$ cat src/rtl/control_unit.sv
// Main decoder for a single-cycle RV32I datapath.
// Control outputs are combinational; a sticky flag records illegal encodings.
module control_unit #(
    parameter int unsigned OP_EFF_WIDTH  = 5,
    parameter int unsigned FUNCT3_WIDTH  = 3,
    parameter int unsigned ALUCTRL_WIDTH = 4
) (
    input  logic                     clk,
    input  logic                     rst,
    input  logic [OP_EFF_WIDTH-1:0]  opcode_eff,
    input  logic                     funct7_fif,
    input  logic [FUNCT3_WIDTH-1:0]  funct3,
    input  logic                     BrEq,
    input  logic                     BrLT,
    output logic                     PCSel,
    output logic [2:0]               ImmSel,
    output logic                     RegWEn,
    output logic                     BrUn,
    output logic                     ASel,
    output logic                     BSel,
    output logic [ALUCTRL_WIDTH-1:0] ALUSel,
    output logic                     MemRW,
    output logic [1:0]               WBSel,
    output logic                     illegal_instr,
    output logic                     illegal_seen
);

    // Effective opcodes (instruction bits [6:2])
    localparam logic [OP_EFF_WIDTH-1:0] OP_LOAD   = 5'b00000;
    localparam logic [OP_EFF_WIDTH-1:0] OP_IARITH = 5'b00100;
    localparam logic [OP_EFF_WIDTH-1:0] OP_AUIPC  = 5'b00101;
    localparam logic [OP_EFF_WIDTH-1:0] OP_STORE  = 5'b01000;
    localparam logic [OP_EFF_WIDTH-1:0] OP_RTYPE  = 5'b01100;
    localparam logic [OP_EFF_WIDTH-1:0] OP_LUI    = 5'b01101;
    localparam logic [OP_EFF_WIDTH-1:0] OP_BRANCH = 5'b11000;
    localparam logic [OP_EFF_WIDTH-1:0] OP_JALR   = 5'b11001;
    localparam logic [OP_EFF_WIDTH-1:0] OP_JAL    = 5'b11011;

    localparam logic [ALUCTRL_WIDTH-1:0] ALU_ADD  = 4'd0;
    localparam logic [ALUCTRL_WIDTH-1:0] ALU_SUB  = 4'd1;
    localparam logic [ALUCTRL_WIDTH-1:0] ALU_AND  = 4'd2;
    localparam logic [ALUCTRL_WIDTH-1:0] ALU_OR   = 4'd3;
    localparam logic [ALUCTRL_WIDTH-1:0] ALU_XOR  = 4'd4;
    localparam logic [ALUCTRL_WIDTH-1:0] ALU_SLL  = 4'd5;
    localparam logic [ALUCTRL_WIDTH-1:0] ALU_SRL  = 4'd6;
    localparam logic [ALUCTRL_WIDTH-1:0] ALU_SRA  = 4'd7;
    localparam logic [ALUCTRL_WIDTH-1:0] ALU_SLT  = 4'd8;
    localparam logic [ALUCTRL_WIDTH-1:0] ALU_SLTU = 4'd9;

    localparam logic [2:0] IMM_I = 3'b000;
    localparam logic [2:0] IMM_S = 3'b001;
    localparam logic [2:0] IMM_B = 3'b010;
    localparam logic [2:0] IMM_J = 3'b011;
    localparam logic [2:0] IMM_U = 3'b100;

    localparam logic [1:0] WB_MEM = 2'b00;
    localparam logic [1:0] WB_ALU = 2'b01;
    localparam logic [1:0] WB_PC4 = 2'b10;
    localparam logic [1:0] WB_IMM = 2'b11;

    logic [ALUCTRL_WIDTH-1:0] alu_f3;

    // Base ALU operation implied by funct3, before the bit-30 modifier
    always_comb begin
        alu_f3 = ALU_ADD;
        unique case (funct3)
            3'b000: alu_f3 = ALU_ADD;
            3'b001: alu_f3 = ALU_SLL;
            3'b010: alu_f3 = ALU_SLT;
            3'b011: alu_f3 = ALU_SLTU;
            3'b100: alu_f3 = ALU_XOR;
            3'b101: alu_f3 = ALU_SRL;
            3'b110: alu_f3 = ALU_OR;
            3'b111: alu_f3 = ALU_AND;
            default: alu_f3 = ALU_ADD;
        endcase
    end

    // Main decode; every control defaults to 0 so unsupported encodings do nothing
    always_comb begin
        PCSel         = 1'b0;
        ImmSel        = IMM_I;
        RegWEn        = 1'b0;
        BrUn          = 1'b0;
        ASel          = 1'b0;
        BSel          = 1'b0;
        ALUSel        = ALU_ADD;
        MemRW         = 1'b0;
        WBSel         = WB_MEM;
        illegal_instr = 1'b0;
        case (opcode_eff)
            OP_RTYPE: begin
                ALUSel = alu_f3;
                if (funct7_fif && funct3 == 3'b000) ALUSel = ALU_SUB;
                if (funct7_fif && funct3 == 3'b101) ALUSel = ALU_SRA;
                RegWEn = 1'b1;
                WBSel  = WB_ALU;
            end
            OP_IARITH: begin
                // Bit 30 is part of the immediate except for SRAI, so ADDI never subtracts
                ALUSel = alu_f3;
                if (funct7_fif && funct3 == 3'b101) ALUSel = ALU_SRA;
                BSel   = 1'b1;
                RegWEn = 1'b1;
                WBSel  = WB_ALU;
            end
            OP_LOAD: begin
                BSel   = 1'b1;
                RegWEn = 1'b1;
                WBSel  = WB_MEM;
            end
            OP_STORE: begin
                BSel   = 1'b1;
                MemRW  = 1'b1;
                ImmSel = IMM_S;
            end
            OP_BRANCH: begin
                if (funct3 == 3'b010 || funct3 == 3'b011) begin
                    illegal_instr = 1'b1;
                end else begin
                    ASel   = 1'b1;
                    BSel   = 1'b1;
                    ImmSel = IMM_B;
                    BrUn   = funct3[1];
                    unique case (funct3)
                        3'b000:         PCSel = BrEq;
                        3'b001:         PCSel = ~BrEq;
                        3'b100, 3'b110: PCSel = BrLT;
                        3'b101, 3'b111: PCSel = ~BrLT;
                        default:        PCSel = 1'b0;
                    endcase
                end
            end
            OP_JAL: begin
                PCSel  = 1'b1;
                ASel   = 1'b1;
                BSel   = 1'b1;
                ImmSel = IMM_J;
                RegWEn = 1'b1;
                WBSel  = WB_PC4;
            end
            OP_JALR: begin
                PCSel  = 1'b1;
                BSel   = 1'b1;
                ImmSel = IMM_I;
                RegWEn = 1'b1;
                WBSel  = WB_PC4;
            end
            OP_AUIPC: begin
                ASel   = 1'b1;
                BSel   = 1'b1;
                ImmSel = IMM_U;
                RegWEn = 1'b1;
                WBSel  = WB_ALU;
            end
            OP_LUI: begin
                ImmSel = IMM_U;
                RegWEn = 1'b1;
                WBSel  = WB_IMM;
            end
            default: illegal_instr = 1'b1;
        endcase
    end

    // Sticky illegal-encoding flag; reset has priority over a coincident illegal encoding
    always_ff @(posedge clk or posedge rst) begin
        if (rst) begin
            illegal_seen <= 1'b0;
        end else if (illegal_instr) begin
            illegal_seen <= 1'b1;
        end
    end

endmodule

$ cat config.mk
export PLATFORM = ihp-sg13g2
export DESIGN_NAME = control_unit
export DESIGN_NICKNAME = d
export VERILOG_FILES = /design/src/rtl/control_unit.sv
export SDC_FILE = /design/constraint.sdc
export NUM_CORES = 1
export LEC_CHECK = 0
export BUFFER_PORTS_ARGS = -buffer_cell sg13g2_buf_2
export CAP_MARGIN = 5
export CORE_AREA = 22 22 85 88
export DETAILED_ROUTE_END_ITERATION = 8
export DIE_AREA = 0 0 107 110
export PLACE_DENSITY = 0.3
export SLEW_MARGIN = 25
export SYNTH_ARGS = -nofsm -noshare
export SYNTH_HDL_FRONTEND = slang
export SYNTH_SLANG_ARGS = --single-unit
export TNS_END_PERCENT = 5
$ cat constraint.sdc
create_clock -name clk -period 0.8 [get_ports clk]
set_input_delay 0.12 -clock clk [delete_from_list [all_inputs] [get_ports clk]]
set_output_delay 0.12 -clock clk [all_outputs]
set_load 0.05 [all_outputs]
==> metrics.md, run 1 <==
| Metric | Value |
|---|---|
| Global-route wire length before repair | `3.362 mm` |
| CTS clock-pin slew for the worst setup and hold paths | `0 ns` |
| Floorplan die area | `about 0.012 mm2` |
| Minimum setup slack in the final design | `-0.08649 ns` |
| Flip-flop count of the largest register after layout | `1` |
| Switching share of power | `0.3845` |
| DRT Pass-1 Iters | `3` |
| Fillers | `293` |
| F_max | `1128 MHz` |
| Worst hold path class | `flip-flop to flip-flop` |
| Area taken by flip-flops and latches | `~49 um2` |
| Metal2 global-route usage | `0.06699` |
| Seq cells post-synth | `1` |
| Syn_nets | `65` |
| DR WL/cell | `21.51 um` |
| Post-layout min period | `0.8865 ns` |
| Worst setup path startpoint | `opcode_eff[3]` |
| Tapcells inserted | `0` |
| Critical path startpoint category | `input port` |
| HPWL after detailed placement | `1.991 mm` |
| Commonest non-fill, non-tap cell in the layout | `sg13g2_buf_1` |
| Number of library cell types mapped by synthesis | `18` |
| Source of the worst hold timing path | `illegal_seen` |
| Average vias per placed instance | `between 4 and 5` |
| Outcome | `complete, but fails checks` |
| Setup Skew | `0 ns` |
| Leak Pwr | `180.3 nW` |
| Data arrival time of the critical path | `0.77 ns` |
| Period utilisation layout | `1.108` |
| Grt Metal4 use | `0` |
| Placeable Area | `0.004041 mm2` |
| Starting utilization of the core area | `0.1257` |
| Max transition margin | `0.9534` |
| Antenna diodes | `0` |
| Largest net degree at the start of global routing | `7` |
| Final routed DRC violation total | `0` |
| Last weighted congestion value of the routability-driven placer | `0.5042` |
| Pin slew with the least headroom to its limit | `0.1169 ns` |
| Initial antenna violation count | `0` |
| Fin Setup TNS | `-0.5067 ns` |
| Max-fanout violation count | `0` |
| Failing checks | `negative setup slack` |
| Unrepaired setup endpoints after global routing | `yes` |
| Internal power component | `0.0001920 W` |
| # nets final | `between 100 and 150` |
| Register containing the most flip-flops in the final layout | `illegal_seen` |
| Clock latency reported for the late side of the worst-skew pair | `0 ns` |
| Busiest layer in global routing | `Metal2` |
| Main power-consuming group | `combinational cells` |
| Width of the die | `between 100 and 150 um` |
| Post-synthesis area per instance | `between 9 and 10 um2` |
| Fraction of layout cells with a size suffix above 1 | `0.4766` |
| Max-cap violations | `0` |
| Category of the critical setup timing path | `input port to output pin` |
| Yosys warning total | `1` |
| Antenna viol nets, final | `0` |
| Max incr delay on CP | `0.16 ns` |
| Area of all placed cells without fillers | `around 0.0013 mm2` |
| Maximum vdd ir drop | `604.4 uV` |
| Endpoint type of the worst setup path | `output pin` |
| Total of endpoints with negative setup slack in the final report | `10` |
| Overall Global Routing Usage | `0.02534` |
| I/O pin count | `30` |
| Overflow left after global routing | `0` |
| DRC violation total after the first TritonRoute iteration | `30` |
| Number of instances in the synthesized netlist | `52` |
| Total power after layout | `0.0003122 W` |
| Area growth from synthesis to layout | `158.9%` |
| Logic gate share of total power | `0.805` |
| Cell area reported after detailed placement | `~970 um2` |
| Cell with the largest stage delay on the worst path | `sg13g2_buf_4` |
| Number of global-route vias before repair | `between 500 and 600` |
| Seq pwr share | `0.195` |
| Multi-input combinational cell area | `495.3 um2` |
| Final number of hold-violating endpoints | `0` |
| Power attributed to combinational cells | `0.000251 W` |
| Total wire length after detailed routing | `2.302 mm` |
| Worst Path Max Fanout | `4` |
| Beginning of the worst register-to-register path | `illegal_seen` |
| Power dissipated in sequential cells | `0.0000609 W` |
| Die Ht | `around 110 um` |
| Total count of max-transition violations in the final report | `0` |
| GR Layer Usage Metal3 | `0.03758` |
| Sequential element share of the synthesized area | `0.09644` |
| Biggest registers after layout | `illegal_seen x1` |
| PortBufs | `29` |
| Via Count | `489` |
| Sw power | `0.0001201 W` |
| Critical-path cell list | `buf_16, nor2b_2, buf_2, nand2_2, o21ai_1, buf_4` |
| Place WS | `-0.1510 ns` |
| Power per cell area | `237.4 mW/mm2` |
| Required @ worst endpoint | `0.68 ns` |
| Floorplan row count | `17` |
| Commonest cells after routing, fill and taps aside | `sg13g2_buf_1 (20), sg13g2_buf_2 (13), sg13g2_buf_8 (11)` |
| Post-synthesis instance area | `508.0 um2` |
-- per-layer routing --
| metal | part of all wire | routed length [um] |
|---|---|---|
| Metal2 | 0.56 | 1285 |
| Metal3 | 0.44 | 1012 |
| Metal4 | 0.0017 | 4 |
| Metal5 | 0 | 0 |
-- final timing paths --
kind	cells past startpoint	end	slack [ns]
setup / recovery	6	ImmSel[0]	-0.09
hold / removal	1	illegal_seen	0.29
hold reg to reg	1	illegal_seen	0.29
setup reg to reg	1	illegal_seen	0.43
max in group asynchronous	2	illegal_seen	0.46
min in group asynchronous	2	illegal_seen	0.32
-- critical path: cells and delay by family --
| kind | cells | cell delay (ns) |
|---|---|---|
| simple gates | 2 | 0.20 |
| compound gates | 1 | 0.13 |
| buf+inv | 3 | 0.31 |
-- synth_stat cells --
| cell | n | area, um2 |
|---|---|---|
| sg13g2_a21oi_1 | 5 | 45.36 |
| sg13g2_nand3_1 | 1 | 9.072 |
| sg13g2_dfrbpq_1 | 1 | 48.99 |
| sg13g2_xnor2_1 | 1 | 14.52 |
| sg13g2_nand4_1 | 2 | 21.77 |
| sg13g2_nand2b_2 | 1 | 14.52 |
| sg13g2_inv_1 | 5 | 27.22 |
| sg13g2_nand2b_1 | 1 | 9.072 |
| sg13g2_nor2_1 | 9 | 65.32 |
| sg13g2_and2_1 | 4 | 36.29 |
| sg13g2_mux2_1 | 2 | 36.29 |
| sg13g2_nand2_1 | 6 | 43.55 |
| sg13g2_nor3_1 | 2 | 18.14 |
| sg13g2_a22oi_1 | 1 | 10.85 |
| sg13g2_a21o_1 | 1 | 12.70 |
| sg13g2_o21ai_1 | 6 | 54.43 |
| sg13g2_nor2b_2 | 1 | 12.70 |
| sg13g2_nor2b_1 | 3 | 27.22 |
-- power by group through the flow --
stage | combinational, W | clock [W] | sequential [W]
2_1_floorplan | 0.0000928 | 0 | 0.0000609
3_3_place_gp | 0.000183 | 0 | 0.0000609
3_5_place_dp | 0.000181 | 0 | 0.0000609
4_1_cts | 0.000222 | 0 | 0.0000609
5_1_grt | 0.000269 | 0 | 0.0000608
-- cell type report --
| class | instances | area share |
|---|---|---|
| inverters | 5 | 0.02069 |
| repair buffers | 55 | 0.5655 |
| flip-flops and latches | 1 | 0.03724 |
| multi-input cells | 46 | 0.3766 |
-- timing repair --
item                                    CTS  global route
endpoints found under the setup margin   16            16
hold endpoints to repair                  0             0
resized for setup                        26            19
setup buffers                             2             1
pin swaps                                 9             8
hold buffers                              0             0
-- through the flow --
step,hold slack (ns),utilization,instances
2_1_floorplan,0.2513,-,52
5_1_grt,0.2988,0.3256,107
3_5_place_dp,0.2922,0.2389,105
4_1_cts,0.2950,0.2905,106
3_3_place_gp,0.2913,0.2389,105
6_report,0.2900,0.3256,107
-- cells by family after synthesis --
group	count (synthesis)	synth area share
buf+inv	5	0.05358
compound gates	13	0.2428
simple gates	30	0.5072
mux	2	0.07143
xor+xnor	1	0.02857
flops	1	0.09644
Power figures use the tool's default switching activity.
==> run 2: changes to the inputs <==
--- a/config.mk
+++ b/config.mk
@@ -5,12 +5,14 @@
 export SDC_FILE = /design/constraint.sdc
 export NUM_CORES = 1
 export LEC_CHECK = 0
+export ABC_AREA = 1
 export BUFFER_PORTS_ARGS = -buffer_cell sg13g2_buf_2
 export CAP_MARGIN = 5
 export CORE_AREA = 22 22 85 88
+export CTS_BUF_LIST = sg13g2_buf_4 sg13g2_buf_8
 export DETAILED_ROUTE_END_ITERATION = 8
 export DIE_AREA = 0 0 107 110
-export PLACE_DENSITY = 0.3
+export PLACE_DENSITY = 0.31
 export SLEW_MARGIN = 25
 export SYNTH_ARGS = -nofsm -noshare
 export SYNTH_HDL_FRONTEND = slang
==> metrics.md, run 2 <==
| Metric | Value |
|---|---|
| Final routed DRC violation total | `0 (unchanged)` |
| Unrepaired setup endpoints after global routing | `yes` |
| Metal3 Wirelength | `970 um (-4.2%)` |
| Syn_nets | `73 (+12%)` |
| Switching share of power | `0.3954 (+0.01088)` |
| Worst Path Max Fanout | `5 (+1)` |
| Biggest registers after layout | `illegal_seen x1` |
| Floorplan die area | `0.01177 mm2 (unchanged)` |
| Period utilisation layout | `1.078 (-0.02967)` |
| Antenna viol nets, final | `0 (unchanged)` |
| Die Ht | `110 um (unchanged)` |
| Average vias per placed instance | `4.250 (-7.0%)` |
| Post-synthesis instance area | `544.3 um2 (+7.1%)` |
| Post-synthesis area per instance | `9.072 um2 (-7.1%)` |
| Endpoint type of the worst setup path | `output pin` |
| Failing checks | `negative setup slack` |
| Max transition margin | `0.9541 (about the same)` |
| F_max | `1159 MHz (+2.8%)` |
| Beginning of the worst register-to-register path | `illegal_seen` |
| Critical path startpoint category | `input port` |
| Fraction of layout cells with a size suffix above 1 | `0.4643 (-0.01235)` |
| Power dissipated in sequential cells | `0.0000609 W (about the same)` |
| Cell with the largest stage delay on the worst path | `sg13g2_nand3b_1` |
| Top cell family by delay on the critical path | `simple AND/OR/NAND/NOR gates` |
| Area taken by flip-flops and latches | `48.99 um2 (unchanged)` |
| Final number of hold-violating endpoints | `0 (unchanged)` |
| Minimum setup slack in the final design | `-0.06276 ns (+0.02373 ns)` |
| Worst setup path startpoint | `opcode_eff[2]` |
| Overflow left after global routing | `0 (unchanged)` |
| Area growth from synthesis to layout | `131.3%` |
| Floorplan row count | `17 (unchanged)` |
| Via Count | `476 (-2.7%)` |
| Number of instances in the synthesized netlist | `60 (+15%)` |
| Largest net degree at the start of global routing | `6 (-1)` |
| Setup Skew | `0 ns (unchanged)` |
| Required @ worst endpoint | `0.68 ns (about the same)` |
| Category of the critical setup timing path | `input port to output pin` |
| Predominant post-synthesis flop cell | `sg13g2_dfrbpq_1` |
| Antenna diodes | `0 (unchanged)` |
| Final core utilization | `0.3116 (-0.01392)` |
| Internal power component | `0.0001722 W (-10%)` |
| Total wire length after detailed routing | `2.103 mm (-8.6%)` |
| Sw power | `0.0001128 W (-6.1%)` |
| Maximum vdd ir drop | `1767 uV (+190%)` |
| Overall Global Routing Usage | `0.02453 (-0.0008087)` |
| Width of the die | `107 um (unchanged)` |
| Pin slew with the least headroom to its limit | `0.1152 ns (-0.001709 ns)` |
| Total count of max-transition violations in the final report | `0 (unchanged)` |
| Largest area contributor in the netlist | `sg13g2_nand2_1` |
| Cell area reported after detailed placement | `990.7 um2 (+2.6%)` |
| # Post-CTS Setup Buffers | `0 (-2)` |
| Buf+Inv Stages, Crit Path | `4 (+1)` |
| Seq pwr share | `0.213 (+0.018)` |
| Total of endpoints with negative setup slack in the final report | `9 (-1)` |
| Multi-input combinational cell area | `422.8 um2 (-15%)` |
| Place WS | `-0.1590 ns (-0.008033 ns)` |
| Number of hold-repair buffers added at the cts stage | `0 (unchanged)` |
| Placed Cells incl. Taps | `112 (+6.7%)` |
| Post-layout min period | `0.8628 ns (-0.02373 ns)` |
| Data arrival time of the critical path | `0.74 ns (-0.03 ns)` |
| CTS clock-pin slew for the worst setup and hold paths | `0 ns (unchanged)` |
| Starting utilization of the core area | `0.1347 (+0.008981)` |
| Sequential element share of the synthesized area | `0.09000 (-0.006436)` |
| Top post-synthesis cells by count | `sg13g2_inv_1 (10), sg13g2_nand2_1 (10), sg13g2_nor2_1 (7)` |
| Placeable Area | `0.004041 mm2 (unchanged)` |
| Max incr delay on CP | `0.14 ns (-0.02 ns)` |
| Flip-flop count of the largest register after layout | `1 (unchanged)` |
| Power attributed to combinational cells | `0.000224 W (-11%)` |
| Portion of synthesized cell area occupied by the leading cell type | `0.1333 (+0.004752)` |
| Register containing the most flip-flops in the final layout | `illegal_seen` |
| HPWL after detailed placement | `1.926 mm (-3.2%)` |
| Yosys warning total | `1 (unchanged)` |
| Last weighted congestion value of the routability-driven placer | `0.5176 (+2.7%)` |
| I/O pin count | `30 (unchanged)` |
| Worst hold path class | `flip-flop to flip-flop` |
| Largest cells by area after synthesis | `sg13g2_nand2_1 (13%), sg13g2_inv_1 (10%), sg13g2_o21ai_1 (10%), sg13g2_nor2_1 (9.3%), sg13g2_dfrbpq_1 (9.0%)` |
| Commonest cells after routing, fill and taps aside | `sg13g2_buf_1 (20), sg13g2_buf_2 (12), sg13g2_buf_8 (11)` |
| Number of library cell types mapped by synthesis | `18 (unchanged)` |
| Worst Hold Margin | `0.2806 ns (-0.009460 ns)` |
| DR WL/cell | `18.78 um (-13%)` |
| Clock latency reported for the late side of the worst-skew pair | `0 ns (unchanged)` |
| Outcome | `complete, but fails checks` |
| DRC violation total after the first TritonRoute iteration | `26 (-13%)` |
| Logic gate share of total power | `0.786 (-0.019)` |
| # nets final | `127 (+4.1%)` |
| Source of the worst hold timing path | `illegal_seen` |
| Top cell by count, worst path | `sg13g2_nand2_2` |
| Top layer used by detailed routing | `Metal3` |
| Non-filler instance count after layout | `112 (+4.7%)` |
| Max-cap violations | `0 (unchanged)` |
| Routed length on Metal4 | `0 um (-100%)` |
| Main power-consuming group | `combinational cells` |
| Worst R2R Setup Slack | `0.44 ns (about the same)` |
| DRT Pass-1 Iters | `2 (-1)` |
| PortBufs | `29 (unchanged)` |
| Metal2 WL | `1.132 mm (-12%)` |
| Global-route wire length before repair | `3.232 mm (-3.9%)` |
| Seq cells post-synth | `1 (unchanged)` |
| Commonest non-fill, non-tap cell in the layout | `sg13g2_buf_1` |
| Critical-path cell list | `buf_16, inv_8, nand3_1, inv_1, nand2_2, nand3b_1, nand2_2, buf_8` |
| Tapcells inserted | `0 (unchanged)` |
| Number of global-route vias before repair | `528 (+4.1%)` |
| Initial antenna violation count | `0 (unchanged)` |
| Max-fanout violation count | `0 (unchanged)` |
| Power per cell area | `226.5 mW/mm2 (-4.6%)` |
| Area of all placed cells without fillers | `0.001259 mm2 (-4.3%)` |
| Leak Pwr | `183.9 nW (+2.0%)` |
| Fillers | `293 (unchanged)` |
[run 2: cell types whose count changed after synthesis, moves of 3 or more]
cell	previous run	this run
sg13g2_a21oi_1	5	2
sg13g2_and2_1	4	1
sg13g2_inv_1	5	10
sg13g2_inv_2	0	3
sg13g2_nand2_1	6	10
sg13g2_nand3_1	1	5
[run 2: repair_timing]
item	in CTS	in global routing
pin swaps	2	4
setup endpoints to repair	16	16
gates resized for setup	28	11
[run 2: tightest hold or removal path, stage by stage, from the launching register on]
cell             delay [ns]
sg13g2_dfrbpq_1        0.16
sg13g2_inv_1           0.03
sg13g2_nand2_1         0.04
[run 2: worst paths after layout]
| path | endpoint | depth (start not counted) |
|---|---|---|
| setup reg to reg | illegal_seen | 2 |
| hold reg to reg | illegal_seen | 2 |
| hold / removal | illegal_seen | 2 |
| setup / recovery | PCSel | 8 |
| min in group asynchronous | illegal_seen | 2 |
| max in group asynchronous | illegal_seen | 2 |
[run 2: cell families (layout without fill, tap and decap cells)]
logic type      Yosys count  after routing  synth area share
xor+xnor                  1              1           0.02667
flops                     1              1           0.09000
buf+inv                  15             67            0.1800
simple gates             34             34            0.5433
compound gates            9              9            0.1600
[run 2: through the flow]
stage	total power, W	TNS [ns]
final	0.0002852	-0.3578
after floorplan	0.0001556	-0.7055
after detailed placement	0.0002361	-1.219
after CTS	0.0002737	-0.6617
after global placement	0.0002367	-1.258
after global routing	0.0003033	-1.341
[run 2: final cells by class]
class                           count  share of cell area
Timing Repair Buffer               52              0.5360
Multi-Input combinational cell     44              0.3357
Sequential cell                     1             0.03891
Inverter                           15             0.08934
[run 2: routing by layer]
metal / up-vias / global-route usage
Metal5: - / 0
Metal4: 0 / 0
Metal3: 0 / 0.04013
Metal2: 187 / 0.06005
Metal1: 289 / -
[run 2: power groups by stage]
stage / sequential, W / combinational [W] / clock [W]
CTS: 0.0000609 / 0.000213 / 0
floorplan: 0.0000609 / 0.0000947 / 0
global route: 0.0000608 / 0.000243 / 0
global placement: 0.0000609 / 0.000176 / 0
detailed placement: 0.0000609 / 0.000175 / 0
==> run 3: changes to the inputs <==
--- a/config.mk
+++ b/config.mk
@@ -6,7 +6,7 @@
 export NUM_CORES = 1
 export LEC_CHECK = 0
 export ABC_AREA = 1
-export BUFFER_PORTS_ARGS = -buffer_cell sg13g2_buf_2
+export BUFFER_PORTS_ARGS = -buffer_cell sg13g2_buf_1
 export CAP_MARGIN = 5
 export CORE_AREA = 22 22 85 88
 export CTS_BUF_LIST = sg13g2_buf_4 sg13g2_buf_8
==> metrics.md, run 3 (same netlist as run 2, synthesis figures left out) <==
| Metric | Value |
|---|---|
| Top cell family by delay on the critical path | `buffers and inverters` |
| Fillers | `282 (-3.8%)` |
| Power dissipated in sequential cells | `0.0000609 W (about the same)` |
| Cell area reported after detailed placement | `0.001207 mm2 (+22%)` |
| Starting utilization of the core area | `0.1347 (unchanged)` |
| Source of the worst hold timing path | `illegal_seen` |
| Cell with the largest stage delay on the worst path | `sg13g2_buf_8` |
| Average vias per placed instance | `4.362 (+2.6%)` |
| Worst R2R Setup Slack | `0.45 ns (about the same)` |
| # nets final | `131 (+3.1%)` |
| Power attributed to combinational cells | `0.000260 W (+16%)` |
| Register containing the most flip-flops in the final layout | `illegal_seen` |
| Setup Skew | `0 ns (unchanged)` |
| Fraction of layout cells with a size suffix above 1 | `0.4138 (-0.05049)` |
| Commonest non-fill, non-tap cell in the layout | `sg13g2_buf_1` |
| Number of hold-repair buffers added at the cts stage | `0 (unchanged)` |
| Outcome | `complete, but fails checks` |
| Switching share of power | `0.3685 (-0.02695)` |
| Category of the critical setup timing path | `input port to output pin` |
| Biggest registers after layout | `illegal_seen x1` |
| Failing checks | `negative setup slack` |
| F_max | `1158 MHz (-0.10%)` |
| HPWL after detailed placement | `1.943 mm (+0.87%)` |
| Total of endpoints with negative setup slack in the final report | `11 (+2)` |
| Period utilisation layout | `1.080 (+0.001117)` |
| Fin Setup TNS | `-0.3942 ns (-0.03646 ns)` |
| Overflow left after global routing | `0 (unchanged)` |
| Global-route wire length before repair | `3.592 mm (+11%)` |
| Number of global-route vias before repair | `580 (+9.8%)` |
| Main power-consuming group | `combinational cells` |
| DRC violation total after the first TritonRoute iteration | `23 (-12%)` |
| Minimum setup slack in the final design | `-0.06365 ns (-0.0008934 ns)` |
| Internal power component | `0.0002023 W (+17%)` |
| DRT Pass-1 Iters | `4 (+2)` |
| Last weighted congestion value of the routability-driven placer | `0.5073 (-2.0%)` |
| Seq pwr share | `0.190 (-0.023)` |
| Initial antenna violation count | `0 (unchanged)` |
| Total wire length after detailed routing | `2.174 mm (+3.4%)` |
| DR WL/cell | `18.74 um (-0.19%)` |
| Commonest cells after routing, fill and taps aside | `sg13g2_buf_1 (29), sg13g2_buf_8 (17), sg13g2_inv_1 (9)` |
| Clock latency reported for the late side of the worst-skew pair | `0 ns (unchanged)` |
| Logic gate share of total power | `0.810 (+0.024)` |
| Buf+Inv Stages, Crit Path | `3 (-1)` |
| Final routed DRC violation total | `0 (unchanged)` |
| Antenna diodes | `0 (unchanged)` |
| Max-fanout violation count | `0 (unchanged)` |
| Pin slew with the least headroom to its limit | `0.2218 ns (+0.1066 ns)` |
| Tapcells inserted | `0 (unchanged)` |
| Hold Path Cell Cnt | `2 (unchanged)` |
| Maximum vdd ir drop | `1001 uV (-43%)` |
| Data arrival time of the critical path | `0.74 ns (about the same)` |
| Width of the die | `107 um (unchanged)` |
| Max transition margin | `0.9115 (-0.04252)` |
| Max-cap violations | `0 (unchanged)` |
| Area growth from synthesis to layout | `166.3%` |
| Total count of max-transition violations in the final report | `0 (unchanged)` |
| Hold Path Sink | `illegal_seen` |
| Required @ worst endpoint | `0.68 ns (about the same)` |
| Sw power | `0.0001181 W (+4.7%)` |
| PortBufs | `29 (unchanged)` |
| I/O pin count | `30 (unchanged)` |
| Largest net degree at the start of global routing | `6 (unchanged)` |
| Die Ht | `110 um (unchanged)` |
| Critical path startpoint category | `input port` |
| Critical-path cell list | `buf_16, nor2_2, nand3_1, buf_4, a21oi_2, nand2_2, o21ai_1, buf_8` |
| Via Count | `506 (+6.3%)` |
| Flip-flop count of the largest register after layout | `1 (unchanged)` |
| Number of cells on the worst reg-to-reg path | `2 (unchanged)` |
| Worst Path Max Fanout | `3 (-2)` |
| Post-layout min period | `0.8637 ns (+0.0008934 ns)` |
| Endpoint type of the worst setup path | `output pin` |
| Area of all placed cells without fillers | `0.001450 mm2 (+15%)` |
| Final number of hold-violating endpoints | `0 (unchanged)` |
| Floorplan row count | `17 (unchanged)` |
| Overall Global Routing Usage | `0.02651 (+0.001977)` |
| Crit Reg-Reg Endpoint | `illegal_seen` |
| Leak Pwr | `178.9 nW (-2.7%)` |
| Unrepaired setup endpoints after global routing | `yes` |
| Beginning of the worst register-to-register path | `illegal_seen` |
| Floorplan die area | `0.01177 mm2 (unchanged)` |
| Placeable Area | `0.004041 mm2 (unchanged)` |
| Max incr delay on CP | `0.13 ns (about the same)` |
| Antenna viol nets, final | `0 (unchanged)` |
| Worst hold path class | `flip-flop to flip-flop` |
| CTS clock-pin slew for the worst setup and hold paths | `0 ns (unchanged)` |
| Power per cell area | `221.1 mW/mm2 (-2.4%)` |
-- run 3: per-layer routing --
| metal | GRT usage | routed length (um) | vias up |
|---|---|---|---|
| Metal3 | 0.04331 | 990 | 4 |
| Metal1 | - | - | 296 |
| Metal5 | 0 | 0 | - |
| Metal4 | 0 | 19 | 0 |
| Metal2 | 0.06495 | 1164 | 206 |
-- run 3: cell type report --
| cell class | count | area [um2] | share of cell area |
|---|---|---|---|
| inverter | 15 | 117.9 | 0.08135 |
| multi-input combinational | 44 | 430.0 | 0.2966 |
| sequential | 1 | 48.99 | 0.03379 |
| timing repair buffer | 56 | 852.8 | 0.5882 |
-- run 3: worst max path at each step --
stage	startpoint	endpoint	cells past startpoint
CTS	opcode_eff[2]	PCSel	8
floorplan	opcode_eff[4]	WBSel[1]	5
global placement	opcode_eff[2]	PCSel	8
global route	opcode_eff[1]	ALUSel[0]	8
detailed placement	opcode_eff[2]	PCSel	8
finish	opcode_eff[1]	ALUSel[0]	8
-- run 3: per-stage QoR --
stage	utilization	instances	worst slack (ns)	power (W)	hold WS (ns)
4_1_cts	0.3498	116	-0.08846	0.0003164	0.2748
2_1_floorplan	-	60	-0.2009	0.0001556	0.2513
5_1_grt	0.3588	116	-0.1308	0.0003381	0.2887
3_3_place_gp	0.2986	113	-0.1640	0.0002733	0.2718
3_5_place_dp	0.2986	113	-0.1477	0.0002737	0.2728
6_report	0.3588	116	-0.06365	0.0003205	0.2725
-- run 3: what timing repair did --
item | in CTS | in global routing
gates cloned | 0 | 0
setup endpoints to repair | 17 | 17
resized for setup | 21 | 9
setup buffers | 3 | 0
pin swaps | 5 | 4
-- run 3: worst register-to-register path: cells and delay by family (launching register included) --
family,cells,stage delay [ns]
flip-flops,1,0.16
AND/OR/NAND/NOR,1,0.04
buffers and inverters,1,0.03
-- run 3: power groups by stage --
stage	Clock [W]	Combinational, W	Sequential, W
global route	0	0.000277	0.0000608
CTS	0	0.000256	0.0000609
detailed placement	0	0.000213	0.0000609
global placement	0	0.000212	0.0000609
floorplan	0	0.0000947	0.0000609
